[src/rtl/seg_scroll_scanner.sv]
// Multiplexed active-low 7-segment driver for the answering-machine front panel.
// Scans DIGITS positions and animates a loaded glyph buffer (static/reveal/blink/marquee).
module seg_scroll_scanner #(
  parameter int DIGITS   = 8,
  parameter int SCAN_DIV = 50000,
  parameter int STEP_DIV = 50000000
) (
  input  logic                  clk,
  input  logic                  rst,
  input  logic                  load,
  input  logic [4*DIGITS-1:0]   text_in,
  input  logic [1:0]            mode_in,
  output logic [7:0]            seg_out,
  output logic [DIGITS-1:0]     seg_en,
  output logic                  done
);

  localparam logic [1:0] MODE_STATIC  = 2'd0;
  localparam logic [1:0] MODE_REVEAL  = 2'd1;
  localparam logic [1:0] MODE_BLINK   = 2'd2;
  localparam logic [1:0] MODE_MARQUEE = 2'd3;

  localparam int IW = $clog2(DIGITS);
  localparam int SW = $clog2(DIGITS + 1);
  localparam int CW = $clog2(SCAN_DIV);
  localparam int TW = $clog2(STEP_DIV);

  localparam logic [CW-1:0]     SCAN_LAST = CW'(SCAN_DIV - 1);
  localparam logic [TW-1:0]     STEP_LAST = TW'(STEP_DIV - 1);
  localparam logic [IW-1:0]     IDX_LAST  = IW'(DIGITS - 1);
  localparam logic [SW-1:0]     S_FULL    = SW'(DIGITS);
  localparam logic [SW-1:0]     S_WRAP    = SW'(DIGITS - 1);
  localparam logic [DIGITS-1:0] EN_ONE    = DIGITS'(1);

  logic [4*DIGITS-1:0] text_q, text_d;
  logic [1:0]          mode_q, mode_d;
  logic [CW-1:0]       scan_cnt_q, scan_cnt_d;
  logic [IW-1:0]       idx_q, idx_d;
  logic [TW-1:0]       step_cnt_q, step_cnt_d;
  logic [SW-1:0]       s_q, s_d;
  logic                phase_q, phase_d;
  logic [7:0]          seg_out_q, seg_out_d;
  logic [DIGITS-1:0]   seg_en_q, seg_en_d;
  logic                done_q, done_d;

  logic                scan_wrap;
  logic                step_tick;
  logic                visible;
  logic [3:0]          glyph;

  function automatic logic [7:0] font(input logic [3:0] code);
    logic [7:0] f;
    case (code)
      4'h0: f = 8'hC0;
      4'h1: f = 8'hF9;
      4'h2: f = 8'hA4;
      4'h3: f = 8'hB0;
      4'h4: f = 8'h99;
      4'h5: f = 8'h92;
      4'h6: f = 8'h82;
      4'h7: f = 8'hF8;
      4'h8: f = 8'h80;
      4'h9: f = 8'h90;
      4'hA: f = 8'h8C;
      4'hB: f = 8'hC7;
      4'hC: f = 8'h92;
      4'hD: f = 8'hC6;
      4'hE: f = 8'hF1;
      default: f = 8'hFF;
    endcase
    return f;
  endfunction

  // Timing and animation state; load restarts the animation but never the scan.
  always_comb begin
    // NOTE: every variable gets a default before any branch so no latch is inferred.
    scan_wrap  = (scan_cnt_q == SCAN_LAST);
    step_tick  = (step_cnt_q == STEP_LAST);
    scan_cnt_d = scan_wrap ? '0 : scan_cnt_q + 1'b1;
    idx_d      = idx_q;
    if (scan_wrap) begin
      idx_d = (idx_q == IDX_LAST) ? '0 : idx_q + 1'b1;
    end

    text_d     = text_q;
    mode_d     = mode_q;
    step_cnt_d = step_tick ? '0 : step_cnt_q + 1'b1;
    s_d        = s_q;
    phase_d    = phase_q;
    done_d     = done_q | ((mode_q == MODE_REVEAL) && (s_q == S_FULL));

    if (load) begin
      text_d     = text_in;
      mode_d     = mode_in;
      step_cnt_d = '0;
      s_d        = '0;
      phase_d    = 1'b0;
      done_d     = (mode_in == MODE_STATIC);
    end else if (step_tick) begin
      phase_d = ~phase_q;
      if (mode_q == MODE_REVEAL && s_q != S_FULL) begin
        s_d = s_q + 1'b1;
      end else if (mode_q == MODE_MARQUEE) begin
        s_d = (s_q == S_WRAP) ? '0 : s_q + 1'b1;
      end
    end
  end

  // Glyph for the currently scanned position; text[0] is the leftmost character.
  always_comb begin
    int p;
    int s_int;
    int pos;
    p       = int'(idx_q);
    s_int   = int'(s_q);
    pos     = DIGITS - 1 - p;
    visible = 1'b1;
    case (mode_q)
      MODE_REVEAL: begin
        if (s_int > p) pos = s_int - 1 - p;
        else           visible = 1'b0;
      end
      MODE_BLINK:   visible = ~phase_q;
      MODE_MARQUEE: begin
        pos = s_int + DIGITS - 1 - p;
        if (pos >= DIGITS) pos = pos - DIGITS;
      end
      default: ;
    endcase

    glyph = 4'hF;
    for (int i = 0; i < DIGITS; i++) begin
      if (i == pos) glyph = text_q[4*i +: 4];
    end

    seg_out_d = visible ? font(glyph) : 8'hFF;
    seg_en_d  = visible ? ~(EN_ONE << idx_q) : '1;
  end

  // The glyph buffer is a handful of flops, so it resets with everything else.
  always_ff @(posedge clk or posedge rst) begin
    if (rst) begin
      text_q     <= '1;
      mode_q     <= MODE_STATIC;
      scan_cnt_q <= '0;
      idx_q      <= '0;
      step_cnt_q <= '0;
      s_q        <= '0;
      phase_q    <= 1'b0;
      seg_out_q  <= 8'hFF;
      seg_en_q   <= '1;
      done_q     <= 1'b0;
    end else begin
      // NOTE: non-blocking assignments so every flop samples pre-edge values.
      text_q     <= text_d;
      mode_q     <= mode_d;
      scan_cnt_q <= scan_cnt_d;
      idx_q      <= idx_d;
      step_cnt_q <= step_cnt_d;
      s_q        <= s_d;
      phase_q    <= phase_d;
      seg_out_q  <= seg_out_d;
      seg_en_q   <= seg_en_d;
      done_q     <= done_d;
    end
  end

  assign seg_out = seg_out_q;
  assign seg_en  = seg_en_q;
  assign done    = done_q;

endmodule
[config.mk]
export PLATFORM = ihp-sg13g2
export DESIGN_NAME = seg_scroll_scanner
export DESIGN_NICKNAME = d
export VERILOG_FILES = /design/src/rtl/seg_scroll_scanner.sv
export SDC_FILE = /design/constraint.sdc
export NUM_CORES = 1
export LEC_CHECK = 0
export BUFFER_PORTS_ARGS = -buffer_cell sg13g2_buf_2
export CORE_ASPECT_RATIO = 1.2
export CORE_UTILIZATION = 50
export CTS_CLUSTER_SIZE = 6
export DETAILED_ROUTE_END_ITERATION = 10
export PLACE_DENSITY = 0.74
export SYNTH_ARGS = -nofsm -noshare
export SYNTH_HDL_FRONTEND = slang
export SYNTH_SLANG_ARGS = --single-unit
[constraint.sdc]
create_clock -name clk -period 2.4 [get_ports clk]
set_input_delay 0.48 -clock clk [delete_from_list [all_inputs] [get_ports clk]]
set_output_delay 0.48 -clock clk [all_outputs]
set_load 0.01 [all_outputs]
## After elaboration in Yosys (flattened, before gate mapping)

Memories as Yosys holds them, arrays and structs flattened.
Index checks and enable logic that the tools add are counted.

- Input bits: 37
- ROM bits: 112
- Logic and storage cells: 78
- Flip-flop bits (word level): 101
- Memories: 1
- Output and inout port bits: 17

- $lt $le $gt $ge: 2
- Shifts and indexed selects: 1
- Eq/ne operators: 16
- Mux-type cells: 27
- Bitwise gates (word level): 3
- $add $sub $neg: 11
- Reduce and logical (&&, ||, !) cells: 7

Memory list:

| name | words | width | rd ports | clocked after Yosys merged registers in | wr ports | RTL line | RTL |
|---|---|---|---|---|---|---|---|
| (name not given) | 16 | 7 | 1 | 0 | 0 | 53 | `case (code)` |

Operators with widths:

| operator | count |
|---|---|
| equality test 4 x 32 -> 1 bit (first input constant) | 4 |
| equality test 3 x 32 -> 1 bit (first input constant) | 2 |
| two-way mux 32 bit | 2 |
| case mux 32 bit (2 select lines) | 1 |
| two-way mux 26 bit | 2 |
| two-way mux 4 bit | 13 |
| equality test 2 x 32 -> 1 bit (first input constant) | 1 |
| zero test 32 bit | 1 |
| adder 26 x 1 -> 26 bit (second input constant) | 1 |
| equality test 26 bit (second input constant) | 1 |
| adder 16 x 1 -> 16 bit (second input constant) | 1 |
| equality test 16 bit (second input constant) | 1 |
| two-way mux 16 bit | 1 |
| two-way mux 8 bit | 2 |
| inverter 8 bit | 1 |
| left shift 1 x 3 -> 8 bit (first input constant) | 1 |
| subtractor 7 x 5 -> 8 bit (second input constant) | 1 |
| >= comparator 7 x 5 -> 1 bit (second input constant) | 1 |
| subtractor 6 x 4 -> 7 bit | 1 |
| subtractor 5 x 1 -> 6 bit (second input constant) | 1 |
| subtractor 5 x 4 -> 6 bit | 1 |
| adder 4 x 4 -> 5 bit (second input constant) | 1 |
| subtractor 4 x 1 -> 5 bit (second input constant) | 1 |
| adder 4 x 1 -> 4 bit (second input constant) | 1 |
| other kinds (19) | 24 |

## Depth between registers and ports, before layout

Gate-level depths: netlist (run 1).
An unclocked memory read counts as a cell.

- Depth after elaboration: 17
- Depth in mapped cells: 14
- Depth with buffers taken out: 11

## Worst setup path before layout (run 1)

Ideal clock, no wire load.

- Path type: register to register
- Start: reg s_q[0]
- End: reg seg_out_q[6], in the netlist seg_out[6]
- Path slack: 0.490 ns
- Buffers on the path: 3
- Clock period less this slack: 1.910 ns
- Data arrival time: 1.772 ns
- Cell stages (with the launch flop): 15
- Data required time: 2.262 ns
- Library setup time: 0.138 ns
- Path through: dfrbpq_1 > buf_4 > nor2b_1 > a21o_1 > o21ai_1 > xor2_1 > buf_8 > mux4_1 > o21ai_1 > o21ai_1 > and2_1 > buf_8 > nand2_1 > a21o_1 > a221oi_1

- Cells in the longest elaborated chain, start to end: 17
- Elaborated cells on any way between the ends: 31
- Those cells by class: add/sub (6); order compare (2); eq/ne (7); mux (14); reduce/logical (1); memory (1)

Ends and longest elaborated chain:

| what | RTL line | RTL |
|---|---|---|
| from (decl) | 40 | `logic [SW-1:0] s_q, s_d;` |
| from (signal assigned) | 148 | `s_q <= '0;` |
| from (signal assigned) | 160 | `s_q <= s_d;` |
| adder 4 x 4 -> 5 bit | 125 | `pos = s_int + DIGITS - 1 - p;` |
| subtractor 5 x 1 -> 6 bit | 125 |  |
| subtractor 6 x 4 -> 7 bit | 125 |  |
| subtractor 7 x 5 -> 8 bit or >= comparator 7 x 5 -> 1 bit (tied branches) | 126 | `if (pos >= DIGITS) pos = pos - DIGITS;` |
| two-way mux 32 bit | 126 |  |
| case mux 32 bit (2 select lines) | 118 | `case (mode_q)` |
| zero test 32 bit | 133 | `if (i == pos) glyph = text_q[4*i +: 4];` |
| two-way mux 4 bit (8 in a row) | 133 |  |
| memory (16 x 7 bit) | -- |  |
| two-way mux 8 bit (*) | 136 | `seg_out_d = visible ? font(glyph) : 8'hFF;` |
| to (signal assigned) | 162 | `seg_out_q <= seg_out_d;` |
| to (decl) | 42 | `logic [7:0] seg_out_q, seg_out_d;` |

Every way passes the cells marked *; elsewhere a longest branch is shown, timed or not.
A chain may end at the register's enable or synchronous reset.

## Final worst setup path (run 1)

- Start: reg idx_q[2]
- End: reg seg_out_q[5], in the netlist seg_out[5]

- Cells in the longest elaborated chain, start to end: 15
- Elaborated cells on any way between the ends: 29
- Those cells by class: add/sub (4); order compare (2); eq/ne (7); mux (14); reduce/logical (1); memory (1)

Ends and longest elaborated chain:

| what | RTL line | RTL |
|---|---|---|
| from (decl) | 38 | `logic [IW-1:0] idx_q, idx_d;` |
| from (signal assigned) | 158 | `idx_q <= idx_d;` |
| subtractor 6 x 4 -> 7 bit | 125 |  |
| subtractor 7 x 5 -> 8 bit or >= comparator 7 x 5 -> 1 bit (tied branches) | 126 |  |
| two-way mux 32 bit | 126 |  |
| case mux 32 bit (2 select lines) | 118 |  |
| zero test 32 bit | 133 |  |
| two-way mux 4 bit (8 in a row) | 133 |  |
| memory (16 x 7 bit) | -- |  |
| two-way mux 8 bit (*) | 136 |  |

Marks and branches as above.

==> summary by stage, run 1 <==
Worst setup path
The endpoint of the worst-slack reg-to-reg timing path is seg_out[5]. The arrival time of the worst setup path is 2360 ps. For flop-to-flop paths, the worst setup slack is 230 ps. The critical path is of the reg -> reg type.

At the worst endpoint, the required time is 2580 ps. The most critical setup path has its startpoint at idx_q[2]. The startpoint class of the critical path is a flop. Along the worst path, the maximum fanout reaches 8. The startpoint identified for the worst register-to-register timing path is idx_q[2]. The endpoint class of the critical path is a flop. The capture point of the worst path is seg_out[5]. Measured in cells, the most critical reg-to-reg path has a length of 14.

Placed design
The number of I/O port buffers is 52. Once placement completed, the tool counted placed cells totaling 605. The detailed placer's ending HPWL is 11.0 mm. The routability congestion estimate from global placement is 0.493.

The placed instances occupy a cell area of 0.00965 mm².

Status
The run finished, with violations left. The checks that failed: fanout limit.

STA
Setup repair after global routing left no endpoint under its margin. For the final routed database, the setup TNS stands at 0 ps. The worst pin sits at a relative slew slack of 83.7%. Of the available clock period, the critical path in the final layout requires 90.5%. The final number of setup-violating endpoints is 0. The post-route minimum period is 2170 ps. The count of final max-slew check failures came to 0. The final setup skew is 10.0 ps. Derived from the worst setup path, the maximum achievable clock frequency is 461 MHz. The number of hold violations in the final report is 0. The number of max-fanout violations in the final report was 1. At the pin with the least slew margin, the transition time is 408 ps.

Global routing
Global routing used 6.84% of the available tracks. The overall overflow remaining after global route is 0. The pin count of the biggest net entering global routing is 17. The initial antenna violation count is 0. The via count of the first global-routing pass is 3965. The first-pass GRT wire length is 23.5 mm.

Layout
The sequential cell area is 0.00490 mm². The post-layout instance area is 0.0105 mm². The filler cell count is 982. Leaving out fill and tap cells, the most frequent cells in the layout are 100 x dfrbpq_1, 88 x nor2_1, 54 x buf_2, 50 x nand2_1, 48 x a21oi_1. The post-route netlist has 12.1% of its cells at a drive strength greater than 1.

Leaving out fill and tap cells, the most frequent cell in the layout is dfrbpq_1. In the final design database the tool counted 663 nets. From synthesis to final layout, the design area changed by 13.6%. The antenna diode instance count is 0. For this run, the number of standard cells in the final layout without fillers is 636. Summing all multi-input logic gate instances after layout gives 0.00377 mm².

Route
The wire length per cell after detailed routing is 22.4 µm. The count of nets left with antenna violations once routing finished came out at 0. For this block, the initial DRC count from the detailed router was 148.

The detailed-route vias per instance is 6.05. The total wire length after detailed routing is 14.3 mm. In the routed design, unresolved DRC markers number 0. The overall via count from detail_route is 3849. The number of optimization iterations in the first detailed-route pass is 4.

Yosys
Counting distinct cell types in the post-synthesis netlist gives 34. Of the post-synthesis cell area, the part taken by muxes is 3.42%. The synthesized netlist devotes 21.6% of its cell area to simple gates. The per-instance average area after synthesis is 17.0 µm².

Synthesis produced 544 cells. The number of nets in the synthesized netlist is 581. After synthesis, the largest family of logic cells by area is simple AND/OR/NAND/NOR gates. The area fraction in compound gates after synthesis is 8.04%. The number of warnings issued by yosys is 1. The share of the yosys chip area belonging to registers is 53.1%. After Yosys synthesis, XOR and XNOR cells account for 7.86% of the synthesized area. The synthesized design contains 100 register bits. The post-synthesis cell area is 0.00923 mm².

Power
The cell leakage power is 538 nW. The power density over the cells is 387 mW/mm². VDD sags by at most 6140 µV.

CTS
Post-CTS repair changed the size of 0 cells. The clock latency at the later pin of the worst-skew pair is 300 ps. CTS saw 100 sinks.

Clock-pin slew was measured on the worst setup and hold paths at 30 ps. In this run, CTS created clock tree buffers numbering 17. The clock tree from TritonCTS is done.

The H-tree generated during clock tree synthesis spans 4 levels. The root buffer cell chosen for the clock tree is buf_8. The number of hold-repair buffers added at the cts stage is 0.

The number of setup buffers added after CTS is 0. The maximum number of buffers from clock root to sink is 2.

Floorplanning
The placement row count is 39. The chip width is 159 µm. The region available for standard cell placement spans 0.0182 mm². The I/O pin count is 54.

The number of tapcells is 0. The die is 184 µm tall. The die covers 0.0292 mm². The effective utilization at floorplan is 50.7%.

Min path
The worst min-delay path class is reg -> reg. The number of cells on the worst hold path is 1.

Job
The tool flagged a number of max-cap violations equal to 0.
## registers in the layout, indices dropped and copies added (netlist names), 2 cells and up
name        count
seg_en          8
text_q         32
seg_out         7
scan_cnt_q     16
mode_q          2
step_cnt_q     26
idx_q           3
s_q             4
## where the power goes
| part | internal [W] | switching [W] |
|---|---|---|
| registers | 0.00231 | 0.0000294 |
| clock network | 0.00101 | 0.000497 |
| logic | 0.0000889 | 0.000115 |
| total | 0.00341 | 0.000642 |
## cell type report
cell class	instances	share of cell area (%)
Clock buffer	17	7.15
Clock inverter	12	0.623
Inverter	31	1.64
Multi-Input combinational cell	376	36.0
Sequential cell	100	46.7
Tie cell	1	0.0692
Timing Repair Buffer	99	7.79
## cells by family (layout without fill, tap and decap cells)
kind of cell,Yosys count,after routing
mux,13,13
other cells,1,1
flops,100,100
xor+xnor,50,50
compound gates,76,76
simple gates,237,237
buf+inv,67,159
## critical path, cell delays in order, from the launching register on
cell	delay (ps)
dfrbpq_1	250
nand2b_1	130
nand2_2	120
o21ai_1	130
buf_2	130
xor2_1	190
buf_1	190
nand3b_1	110
a221oi_1	160
nor4_1	80
o21ai_1	190
buf_1	180
nand2_1	70
a22oi_1	90
nor2_1	40
## synth_stat cells
| cell type | instances | area share (%) |
|---|---|---|
| tiehi | 1 | 0.079 |
| nor2_2 | 2 | 0.24 |
| o21ai_1 | 13 | 1.3 |
| nand3_1 | 22 | 2.2 |
| nor3_1 | 7 | 0.69 |
| nor2b_1 | 5 | 0.49 |
| and2_1 | 7 | 0.69 |
| nand4_1 | 13 | 1.5 |
| buf_1 | 24 | 1.9 |
| and4_1 | 3 | 0.47 |
| nand2b_1 | 15 | 1.5 |
| inv_1 | 30 | 1.8 |
| nor4_1 | 7 | 0.83 |
| a22oi_1 | 4 | 0.47 |
| nand2_2 | 1 | 0.12 |
| buf_4 | 4 | 0.63 |
| a21o_1 | 8 | 1.1 |
| dfrbpq_1 | 100 | 53 |
| xor2_1 | 23 | 3.6 |
| or3_1 | 1 | 0.14 |
| buf_8 | 5 | 1.3 |
| or2_1 | 8 | 0.79 |
| inv_2 | 1 | 0.079 |
| mux2_1 | 9 | 1.8 |
| nand3b_1 | 1 | 0.14 |
| buf_2 | 3 | 0.29 |
| nor2b_2 | 1 | 0.14 |
| xnor2_1 | 27 | 4.2 |
| nand2_1 | 50 | 3.9 |
| a21oi_1 | 48 | 4.7 |
| nor2_1 | 88 | 6.9 |
| mux4_1 | 4 | 1.7 |
| and3_1 | 6 | 0.83 |
| a221oi_1 | 3 | 0.47 |
## routing by layer
layer | track usage, % | up-vias | routed length [µm]
Metal5 | 0 | - | 7
Metal1 | - | 2043 | -
Metal2 | 18.5 | 1732 | 8030
Metal4 | 0.0314 | 2 | 465
Metal3 | 9.93 | 72 | 5760
## how the worst min path moves through the flow
| stage | start | end |
|---|---|---|
| final | scan_cnt_q[12] | scan_cnt_q[12] |
| after CTS | scan_cnt_q[1] | scan_cnt_q[1] |
| after detailed placement | scan_cnt_q[1] | scan_cnt_q[1] |
| after global placement | scan_cnt_q[1] | scan_cnt_q[1] |
| after floorplan | scan_cnt_q[1] | scan_cnt_q[1] |
| after global routing | text_in[28] | text_q[28] |
## stage by stage
step / setup slack (ps) / total power (W) / util, % / hold slack (ps)
3_5_place_dp: 179 / 0.00257 / 53.1 / 274
6_report: 229 / 0.00406 / 57.6 / 281
3_3_place_gp: 263 / 0.00256 / 53.1 / 270
4_1_cts: 132 / 0.00409 / 57.6 / 282
2_1_floorplan: 490 / 0.00249 / - / 259
5_1_grt: 34.9 / 0.00417 / 57.6 / 277
Power figures use the tool's default switching activity.
==> run 2, diff against run 1 <==
==> constraint.sdc (replaced) <==
create_clock -name clk -period 1.8 [get_ports clk]
set_input_delay 0.36 -clock clk [delete_from_list [all_inputs] [get_ports clk]]
set_output_delay 0.36 -clock clk [all_outputs]
set_load 0.01 [all_outputs]
==> run 2 against run 1 <==
Effect of this change: the flow finishes with violations (fanout limit, setup timing); final area is 6.1% higher; global-route usage grew 0.59 points; sequential power grew 34%; first-iteration DRC count is 84% higher; setup slack got worse by 370 ps; via count is 8.2% higher; clock power up 33%; register-to-register slack got worse by 370 ps; wire length grew 9.8%; critical path type unchanged; largest cell class unchanged; highest routed layer is now Metal4.
==> summary by stage, run 2 (synthesized netlist as in run 1, its figures left out) <==
Floorplanning
The effective utilization at floorplan is 50.7% (unchanged). The die outline area is 0.0292 mm² (unchanged). The I/O pin count is 54 (unchanged). The number of tapcells is 0 (unchanged). The height of the chip is 184 µm (unchanged). The chip width is 159 µm (unchanged). The area of the core is 0.0182 mm² (unchanged).

The placement row count is 39 (unchanged).

Global routing
The via count of the first global-routing pass was 4213 (+6.3%). The pin count of the biggest net entering global routing was 17 (unchanged). The first-pass GRT wire length is 25.7 mm (+9.1%).

The total track usage is 7.43% (+0.59 points). The overall overflow remaining after global route is 0 (unchanged). The initial antenna violation count is 0 (unchanged).

CTS
The cell at the root of the clock tree is buf_8. The number of buffers created by CTS is 17 (unchanged). The CTS H-tree depth is 4 (unchanged).

The post-CTS clock slew at the launch and capture registers of the worst setup and hold paths is 30 ps (about the same). The number of hold-repair buffers added at the cts stage came to 0 (unchanged). The clock sink total is 100 (unchanged). TritonCTS built the clock tree.

The maximum number of buffers from clock root to sink came to 2 (unchanged). The clock latency at the later pin of the worst-skew pair was 300 ps (about the same).

Route
The number of remaining DRC errors was 0 (unchanged). The count of antenna-violating nets left after detailed routing is 0 (unchanged). The Metal3 wire length was 6.24 mm (+8.4%). The detailed-route vias per instance is 5.89 (-2.7%). The overall via count from detail_route is 4165 (+8.2%). The total wire length after detailed routing is 15.7 mm (+9.8%). The post-route Metal2 wirelength is 8.83 mm (+10%).

The routed wire length on Metal4 came to 588 µm (+26%). The wire length per cell after detailed routing came to 22.1 µm (-1.2%). The number of optimization iterations in the first detailed-route pass was 5 (+1). The DRC marker count from the first detailed-route iteration was 272 (+84%).

Placed design
The worst setup slack after placement is -150 ps (-329 ps). The area after detailed placement was 0.0101 mm² (+4.7%). The detailed placer's ending HPWL was 12.0 mm (+9.4%). The number of I/O port buffers is 52 (unchanged). The routability congestion estimate from global placement came to 0.507 (+3.0%).

Layout
The post-layout instance area is 0.0111 mm² (+6.1%). text_q holds more flip-flops than any other register. Relative to the synthesized area, the layout overhead comes to 20.5%. The final layout net count is 734 (+11%). The antenna diode instance count is 0 (unchanged). The share of final-layout standard cells stronger than drive strength 1 is 16.7% (+4.6 points). The filler cell count is 930 (-5.3%). In the final layout, the registers with the most flip-flops are text_q x32, step_cnt_q x26, scan_cnt_q x16. The flip-flop count of the largest register after layout was 32 (unchanged).

The utilization of the core after routing was 61.2% (+3.5 points). The top cell types in the final layout, fill and taps aside, are 96 x dfrbpq_1, 96 x buf_1, 85 x nor2_1, 73 x buf_2, 47 x a21oi_1.

Worst setup path
The largest incremental delay on the critical path was 200 ps (-50 ps). The worst setup path is launched from a flop. The arrival time of the worst setup path is 2100 ps (-260 ps). The worst setup path is of the reg -> reg kind. The number of cell instances on the worst register-to-register path came to 13 (-1). The critical path's slowest cell is a221oi_1. Traced cell by cell, the critical path runs through nand2b_1 > a21o_1 > o21ai_1 > xor2_1 > buf_2 > nand3b_1 > a221oi_1 > nor4_2 > o21ai_1 > buf_2 > buf_2 > buf_1 > a221oi_1. The most numerous cell on the critical path is buf_2.

The startpoint of the most critical register-to-register path is s_q[1]. The required time at the endpoint of the critical path is 1970 ps (-610 ps). The highest fanout seen on the critical path is 8 (unchanged). The worst setup path startpoint is s_q[1]. The endpoint class of the critical path is a flop.

Power
The switching fraction of total power was 16.0% (+0.18 points). The clock network power share was 36.9% (-0.3 points). The cell leakage power is 511 nW (-4.9%). The total internal power is 0.00458 W (+34%). The power share of the combinational group is 5.6% (+0.6 points). The power density over the cells was 490 mW/mm² (+27%). The peak supply drop was 10700 µV (+74%). The switching power of the nets was 0.000872 W (+36%). The fraction of power consumed by sequential logic is 57.4% (-0.4 points).

STA
The final setup slack of the worst path is -137 ps (-366 ps). Setup repair after global routing could not meet its margin everywhere. The count of final max-slew check failures was 0 (unchanged). The max-slew headroom at the worst pin is 84.6% (+0.89 points). The final setup skew came to 8.53 ps (-1.50 ps). The post-route minimum period was 1940 ps (-234 ps). The number of max-fanout violations in the final report is 1 (unchanged). The top achievable clock speed is 516 MHz (+12%). The final number of setup-violating endpoints came to 7 (+7). The transition time at the pin with the least slew margin was 386 ps (-22.3 ps). The share of the clock period used by the worst path was 108% (+17 points). The number of hold violations in the final report is 0 (unchanged). The minimum hold slack was 199 ps (-82.0 ps).

Status
The final reports fail on fanout limit, setup timing. The flow ran to the end, but the final reports show violations.

Min path
The worst hold path belongs to the class in -> reg. The number of cells on the worst hold path is 2 (+1). The startpoint identified for the worst hold timing path is text_in[15].

Job
The total of max-cap violations is 0 (unchanged).
==> run 2: changes by cell type in the layout (fill, tap and decap cells not counted), sizes merged <==
cell / change
buf: +71
==> run 2: metrics by stage <==
stage | std cells | power [W] | setup TNS (ps)
detailed placement | 660 | 0.00345 | -860
finish | 707 | 0.00545 | -799
floorplan | 544 | 0.00332 | -261
global route | 707 | 0.00562 | -1490
CTS | 700 | 0.00548 | -255
global placement | 660 | 0.00343 | -488
==> run 2: critical path: cells and delay by family (launching register included) <==
kind	cells	cell delay (ps)
AO/OA/AOI/OAI	5	740
XOR/XNOR	1	150
buffers and inverters	4	450
flip-flops	1	190
AND/OR/NAND/NOR	3	290
==> run 2: per-layer routing <==
layer   up-vias  GRT usage, %  part of all wire (%)
Metal1     2193             -                     -
Metal2     1867          20.1                    56
Metal3      105          10.8                    40
Metal4        0        0.0784                   3.8
Metal5        -             0                     0
==> run 2: path summary, 6_finish.rpt <==
| kind | endpoint | slack (ps) |
|---|---|---|
| setup / recovery | seg_out[6] | -140 |
| hold / removal | text_q[15] | 200 |
| setup reg to reg | seg_out[6] | -140 |
| hold reg to reg | step_cnt_q[0] | 280 |
| max in group asynchronous | scan_cnt_q[4] | 940 |
| min in group asynchronous | step_cnt_q[19] | 320 |
==> run 2: power by group through the flow <==
stage          sequential, W  combinational [W]  clock [W]
3_5_place_dp         0.00315           0.000293          0
6_report             0.00313           0.000308    0.00201
3_3_place_gp         0.00315           0.000282          0
5_1_grt              0.00314           0.000345    0.00214
2_1_floorplan        0.00314           0.000180          0
4_1_cts              0.00313           0.000302    0.00204
==> run 2: repair_timing <==
action,CTS,global route
pin swaps,14,8
setup buffers,11,7
resized for setup,7,14
setup endpoints to repair,7,10
==> run 2: cell type report <==
cell class / instances / area [µm²] / area share, %
Clock inverter: 12 / 65.3 / 0.587
Timing Repair Buffer: 170 / 1380 / 12.4
Multi-Input combinational cell: 376 / 3840 / 34.5
Tie cell: 1 / 7.26 / 0.0653
Sequential cell: 100 / 4910 / 44.1
Clock buffer: 17 / 749 / 6.74
Inverter: 31 / 172 / 1.55
==> run 3, diff against run 2 <==
--- a/config.mk
+++ b/config.mk
@@ -5,6 +5,7 @@
 export SDC_FILE = /design/constraint.sdc
 export NUM_CORES = 1
 export LEC_CHECK = 0
+export ABC_AREA = 1
 export BUFFER_PORTS_ARGS = -buffer_cell sg13g2_buf_2
 export CORE_ASPECT_RATIO = 1.2
 export CORE_UTILIZATION = 50
==> run 3 against run 2 <==
Effect of this change: the run still ends with fanout limit, setup timing unresolved; critical endpoint unchanged; worst hold slack about the same; largest cell class unchanged; critical path type unchanged; sequential power grew 2%; global-route usage up 0.36 points; highest routed layer unchanged.
==> summary by stage, run 3 <==
Status
The run finished, with violations left. The final reports fail on fanout limit, setup timing.

Floorplanning
The height of the chip came to 184 µm (+0.14%). The die outline area is 0.0293 mm² (+0.27%). The number of tapcells is 0 (unchanged). The effective utilization at floorplan is 50.7% (about the same). The chip width is 159 µm (+0.13%).

The I/O pin count is 54 (unchanged). The placement row count is 39 (unchanged). The area of the core is 0.0183 mm² (+0.39%).

STA
Setup repair after global routing could not meet its margin everywhere. The transition time at the pin with the least slew margin is 224 ps (-162 ps). The post-route minimum period is 2040 ps (+101 ps). The number of hold violations in the final report is 0 (unchanged). The final setup slack of the worst path is -238 ps (-101 ps). The count of final max-slew check failures is 0 (unchanged).

The final number of setup-violating endpoints is 7 (unchanged). The number of max-fanout violations in the final report is 1 (unchanged). The max-slew headroom at the worst pin came to 91.1% (+6.5 points). The top achievable clock speed is 491 MHz (-4.9%). The total negative setup slack is -1430 ps (-631 ps). The share of the clock period used by the worst path is 113% (+5.6 points). The final setup skew is 4.54 ps (-4.00 ps).

Placed design
The detailed placer's ending HPWL is 12.6 mm (+5.5%). The area after detailed placement came to 0.0102 mm² (+0.93%). The number of I/O port buffers was 52 (unchanged). The routability congestion estimate from global placement was 0.487 (-4.1%).

Global routing
The overall overflow remaining after global route is 0 (unchanged). The first-pass GRT wire length is 26.7 mm (+4.0%). The via count of the first global-routing pass is 4378 (+3.9%).

The initial antenna violation count came to 0 (unchanged). The pin count of the biggest net entering global routing was 17 (unchanged). The total track usage is 7.79% (+0.36 points).

Route
The routed wire length on Metal4 is 1.03 mm (+75%). The DRC marker count from the first detailed-route iteration is 349 (+28%). The post-route Metal2 wirelength is 9.96 mm (+13%). The count of antenna-violating nets left after detailed routing is 0 (unchanged). The Metal3 wire length is 6.36 mm (+1.9%). The number of remaining DRC errors is 0 (unchanged). The total wire length after detailed routing was 17.3 mm (+11%). The number of optimization iterations in the first detailed-route pass was 4 (-1). The overall via count from detail_route is 4619 (+11%). The wire length per cell after detailed routing is 21.5 µm (-2.9%). The detailed-route vias per instance is 5.72 (-2.8%).

CTS
TritonCTS built the clock tree. The maximum number of buffers from clock root to sink is 2 (unchanged). The post-CTS clock slew at the launch and capture registers of the worst setup and hold paths is 30 ps (about the same). The clock latency at the later pin of the worst-skew pair is 290 ps (about the same). The cell at the root of the clock tree is buf_8. The clock sink total is 100 (unchanged). The number of buffers created by CTS is 17 (unchanged). The number of hold-repair buffers added at the cts stage is 0 (unchanged).

The CTS H-tree depth is 4 (unchanged).

Power
The peak supply drop is 11200 µV (+5.5%). The power consumption is 0.00597 W (+9.5%). The power density over the cells is 511 mW/mm² (+4.3%). The cell leakage power came to 487 nW (-4.8%).

Layout
The share of final-layout standard cells stronger than drive strength 1 was 23.8% (+7.1 points). Leaving out fill and tap cells, the most frequent cell in the layout is buf_1. The final layout net count is 834 (+14%). The largest registers in the layout are text_q x32, step_cnt_q x26, scan_cnt_q x16. The register with the most flip-flops in the final layout is text_q. The flip-flop count of the largest register after layout was 32 (unchanged). The area growth from synthesis to layout is 26.1%. The filler cell count is 912 (-1.9%). The sequential cell area was 0.00491 mm² (about the same). The antenna diode instance count is 0 (unchanged). The post-layout instance area came to 0.0117 mm² (+5.0%). The top cell types in the final layout, fill and taps aside, are 106 x buf_1, 95 x dfrbpq_1, 90 x inv_1, 85 x nor2_1, 63 x buf_2.

The area of combinational cells with multiple inputs is 0.00394 mm² (+2.7%).

Worst setup path
The highest fanout seen on the critical path was 8 (unchanged). The endpoint class of the critical path is a flop. The critical path's slowest cell is dfrbpq_2. The arrival time of the worst setup path is 2220 ps (+120 ps). The most numerous cell on the critical path is nand3_1. The largest incremental delay on the critical path was 210 ps (about the same). The buffer and inverter count on the worst path came to 2 (-2). The critical path goes through nor2_2 > xnor2_1 > xnor2_1 > nand2_1 > nand3_1 > nand3_1 > buf_4 > buf_8 > nor3_1 > nor2_1 > nand3_1 > nand2b_1 > a21oi_1 > nand3_1 > o21ai_1 > nor2_1.

The category of the most critical setup path is reg -> reg. The startpoint class of the critical path is a flop. The required time at the endpoint of the critical path was 1980 ps (about the same).

The top cell family by delay on the critical path is simple AND/OR/NAND/NOR gates.

Yosys
Counting instances in the post-synthesis netlist gives the leading cell types as 100 x dfrbpq_1, 97 x nor2_1, 81 x inv_1. The instance count of the mapped netlist was 621 (+14%). dfrbpq_1 is the most common cell in the netlist.

The number of different library cells in the post-synthesis netlist was 31 (-8.8%). The fraction of post-synthesis cell area in the top cell type by area is 52.9% (-0.18 points). The share of the yosys chip area belonging to registers is 52.9% (-0.18 points). The post-synthesis cell area is 0.00926 mm² (+0.33%).

By area the synthesized netlist is led by dfrbpq_1 53%, nor2_1 7.6%, nand2_1 5.9%, a21oi_1 5.7%, inv_1 4.8%. The number of warnings issued by yosys is 1 (unchanged). The most used flip-flop cell after synthesis is dfrbpq_1. The largest area contributor in the netlist is dfrbpq_1. The flip-flop and latch count after synthesis was 100 (unchanged).

The per-instance average area after synthesis was 14.9 µm² (-12%). The net count after synthesis is 658 (+13%).

Job
The total of max-cap violations is 0 (unchanged).

Min path
The worst min-delay path class is in -> reg.
run 3: cell types whose count changed in the layout (fill, tap and decap cells not counted), moves of 10 or more:
cell and delta:
buf_1 +10, buf_2 -10, inv_1 +49, nand2_1 +11
nand2_2 +29, nor2_2 +14, nor3_1 +26, nor3_2 +16
o21ai_1 +10, xnor2_1 -13, xor2_1 -18
run 3: cell type report:
type,instances,share of cell area (%)
clock inverters,12,0.559
multi-input cells,413,33.8
repair buffers,177,12.9
inverters,87,4.29
tie cells,1,0.0621
flip-flops and latches,100,42.0
clock buffers,17,6.42
run 3: worst paths after layout:
path,from,end,slack (ps),depth (start not counted)
min in group asynchronous,rst,step_cnt_q[10],310,2
min,text_in[14],text_q[14],200,2
max,s_q[1],seg_out[6],-240,16
max in group asynchronous,rst,scan_cnt_q[11],1040,4
max reg2reg,s_q[1],seg_out[6],-240,16
min reg2reg,scan_cnt_q[12],scan_cnt_q[12],290,1
run 3: power by group:
part / internal, W / switching, W
sequential: 0.00316 / 0.0000453
combinational: 0.000312 / 0.000444
clock: 0.00135 / 0.000659
total: 0.00482 / 0.00115
run 3: repair_timing:
| action | 4_1_cts | 5_1_grt |
|---|---|---|
| setup buffers | 16 | 24 |
| gates resized for setup | 32 | 42 |
| pin swaps | 19 | 25 |
| cloned | 0 | 0 |
| endpoints found under the setup margin | 7 | 15 |
run 3: layer usage:
metal	share of wire [%]	vias up	GRT usage, %
Metal5	0	-	0
Metal4	5.9	0	0.298
Metal3	37	139	10.3
Metal2	57	2046	22.2
Metal1	-	2434	-
run 3: worst reg2reg max path: stages (launching register included):
cell and delay (ps):
dfrbpq_2 210, nor2_2 100, xnor2_1 150, xnor2_1 140, nand2_1 90, nand3_1 70, nand3_1 100, buf_4 110
buf_8 90, nor3_1 160, nor2_1 100, nand3_1 50, nand2b_1 90, a21oi_1 210, nand3_1 140, o21ai_1 70
nor2_1 40
run 3: cells by family (layout without fill, tap and decap cells):
group | Yosys count | count (layout) | synth area share [%]
AO/OA/AOI/OAI | 84 | 84 | 8.37
XOR/XNOR | 19 | 19 | 2.98
buffers and inverters | 107 | 293 | 7.37
flip-flops | 100 | 100 | 52.9
other | 1 | 1 | 0.0784
AND/OR/NAND/NOR | 310 | 310 | 28.3
run 3: metrics by stage:
| stage | std cells | utilization [%] | setup WS [ps] | hold WS, ps |
|---|---|---|---|---|
| finish | 807 | 64.0 | -238 | 199 |
| global route | 807 | 64.0 | -333 | 171 |
| CTS | 784 | 61.8 | -21.4 | 164 |
| detailed placement | 739 | 55.9 | -172 | 269 |
| global placement | 739 | 55.9 | -20.8 | 257 |
| floorplan | 621 | - | 71.4 | 248 |
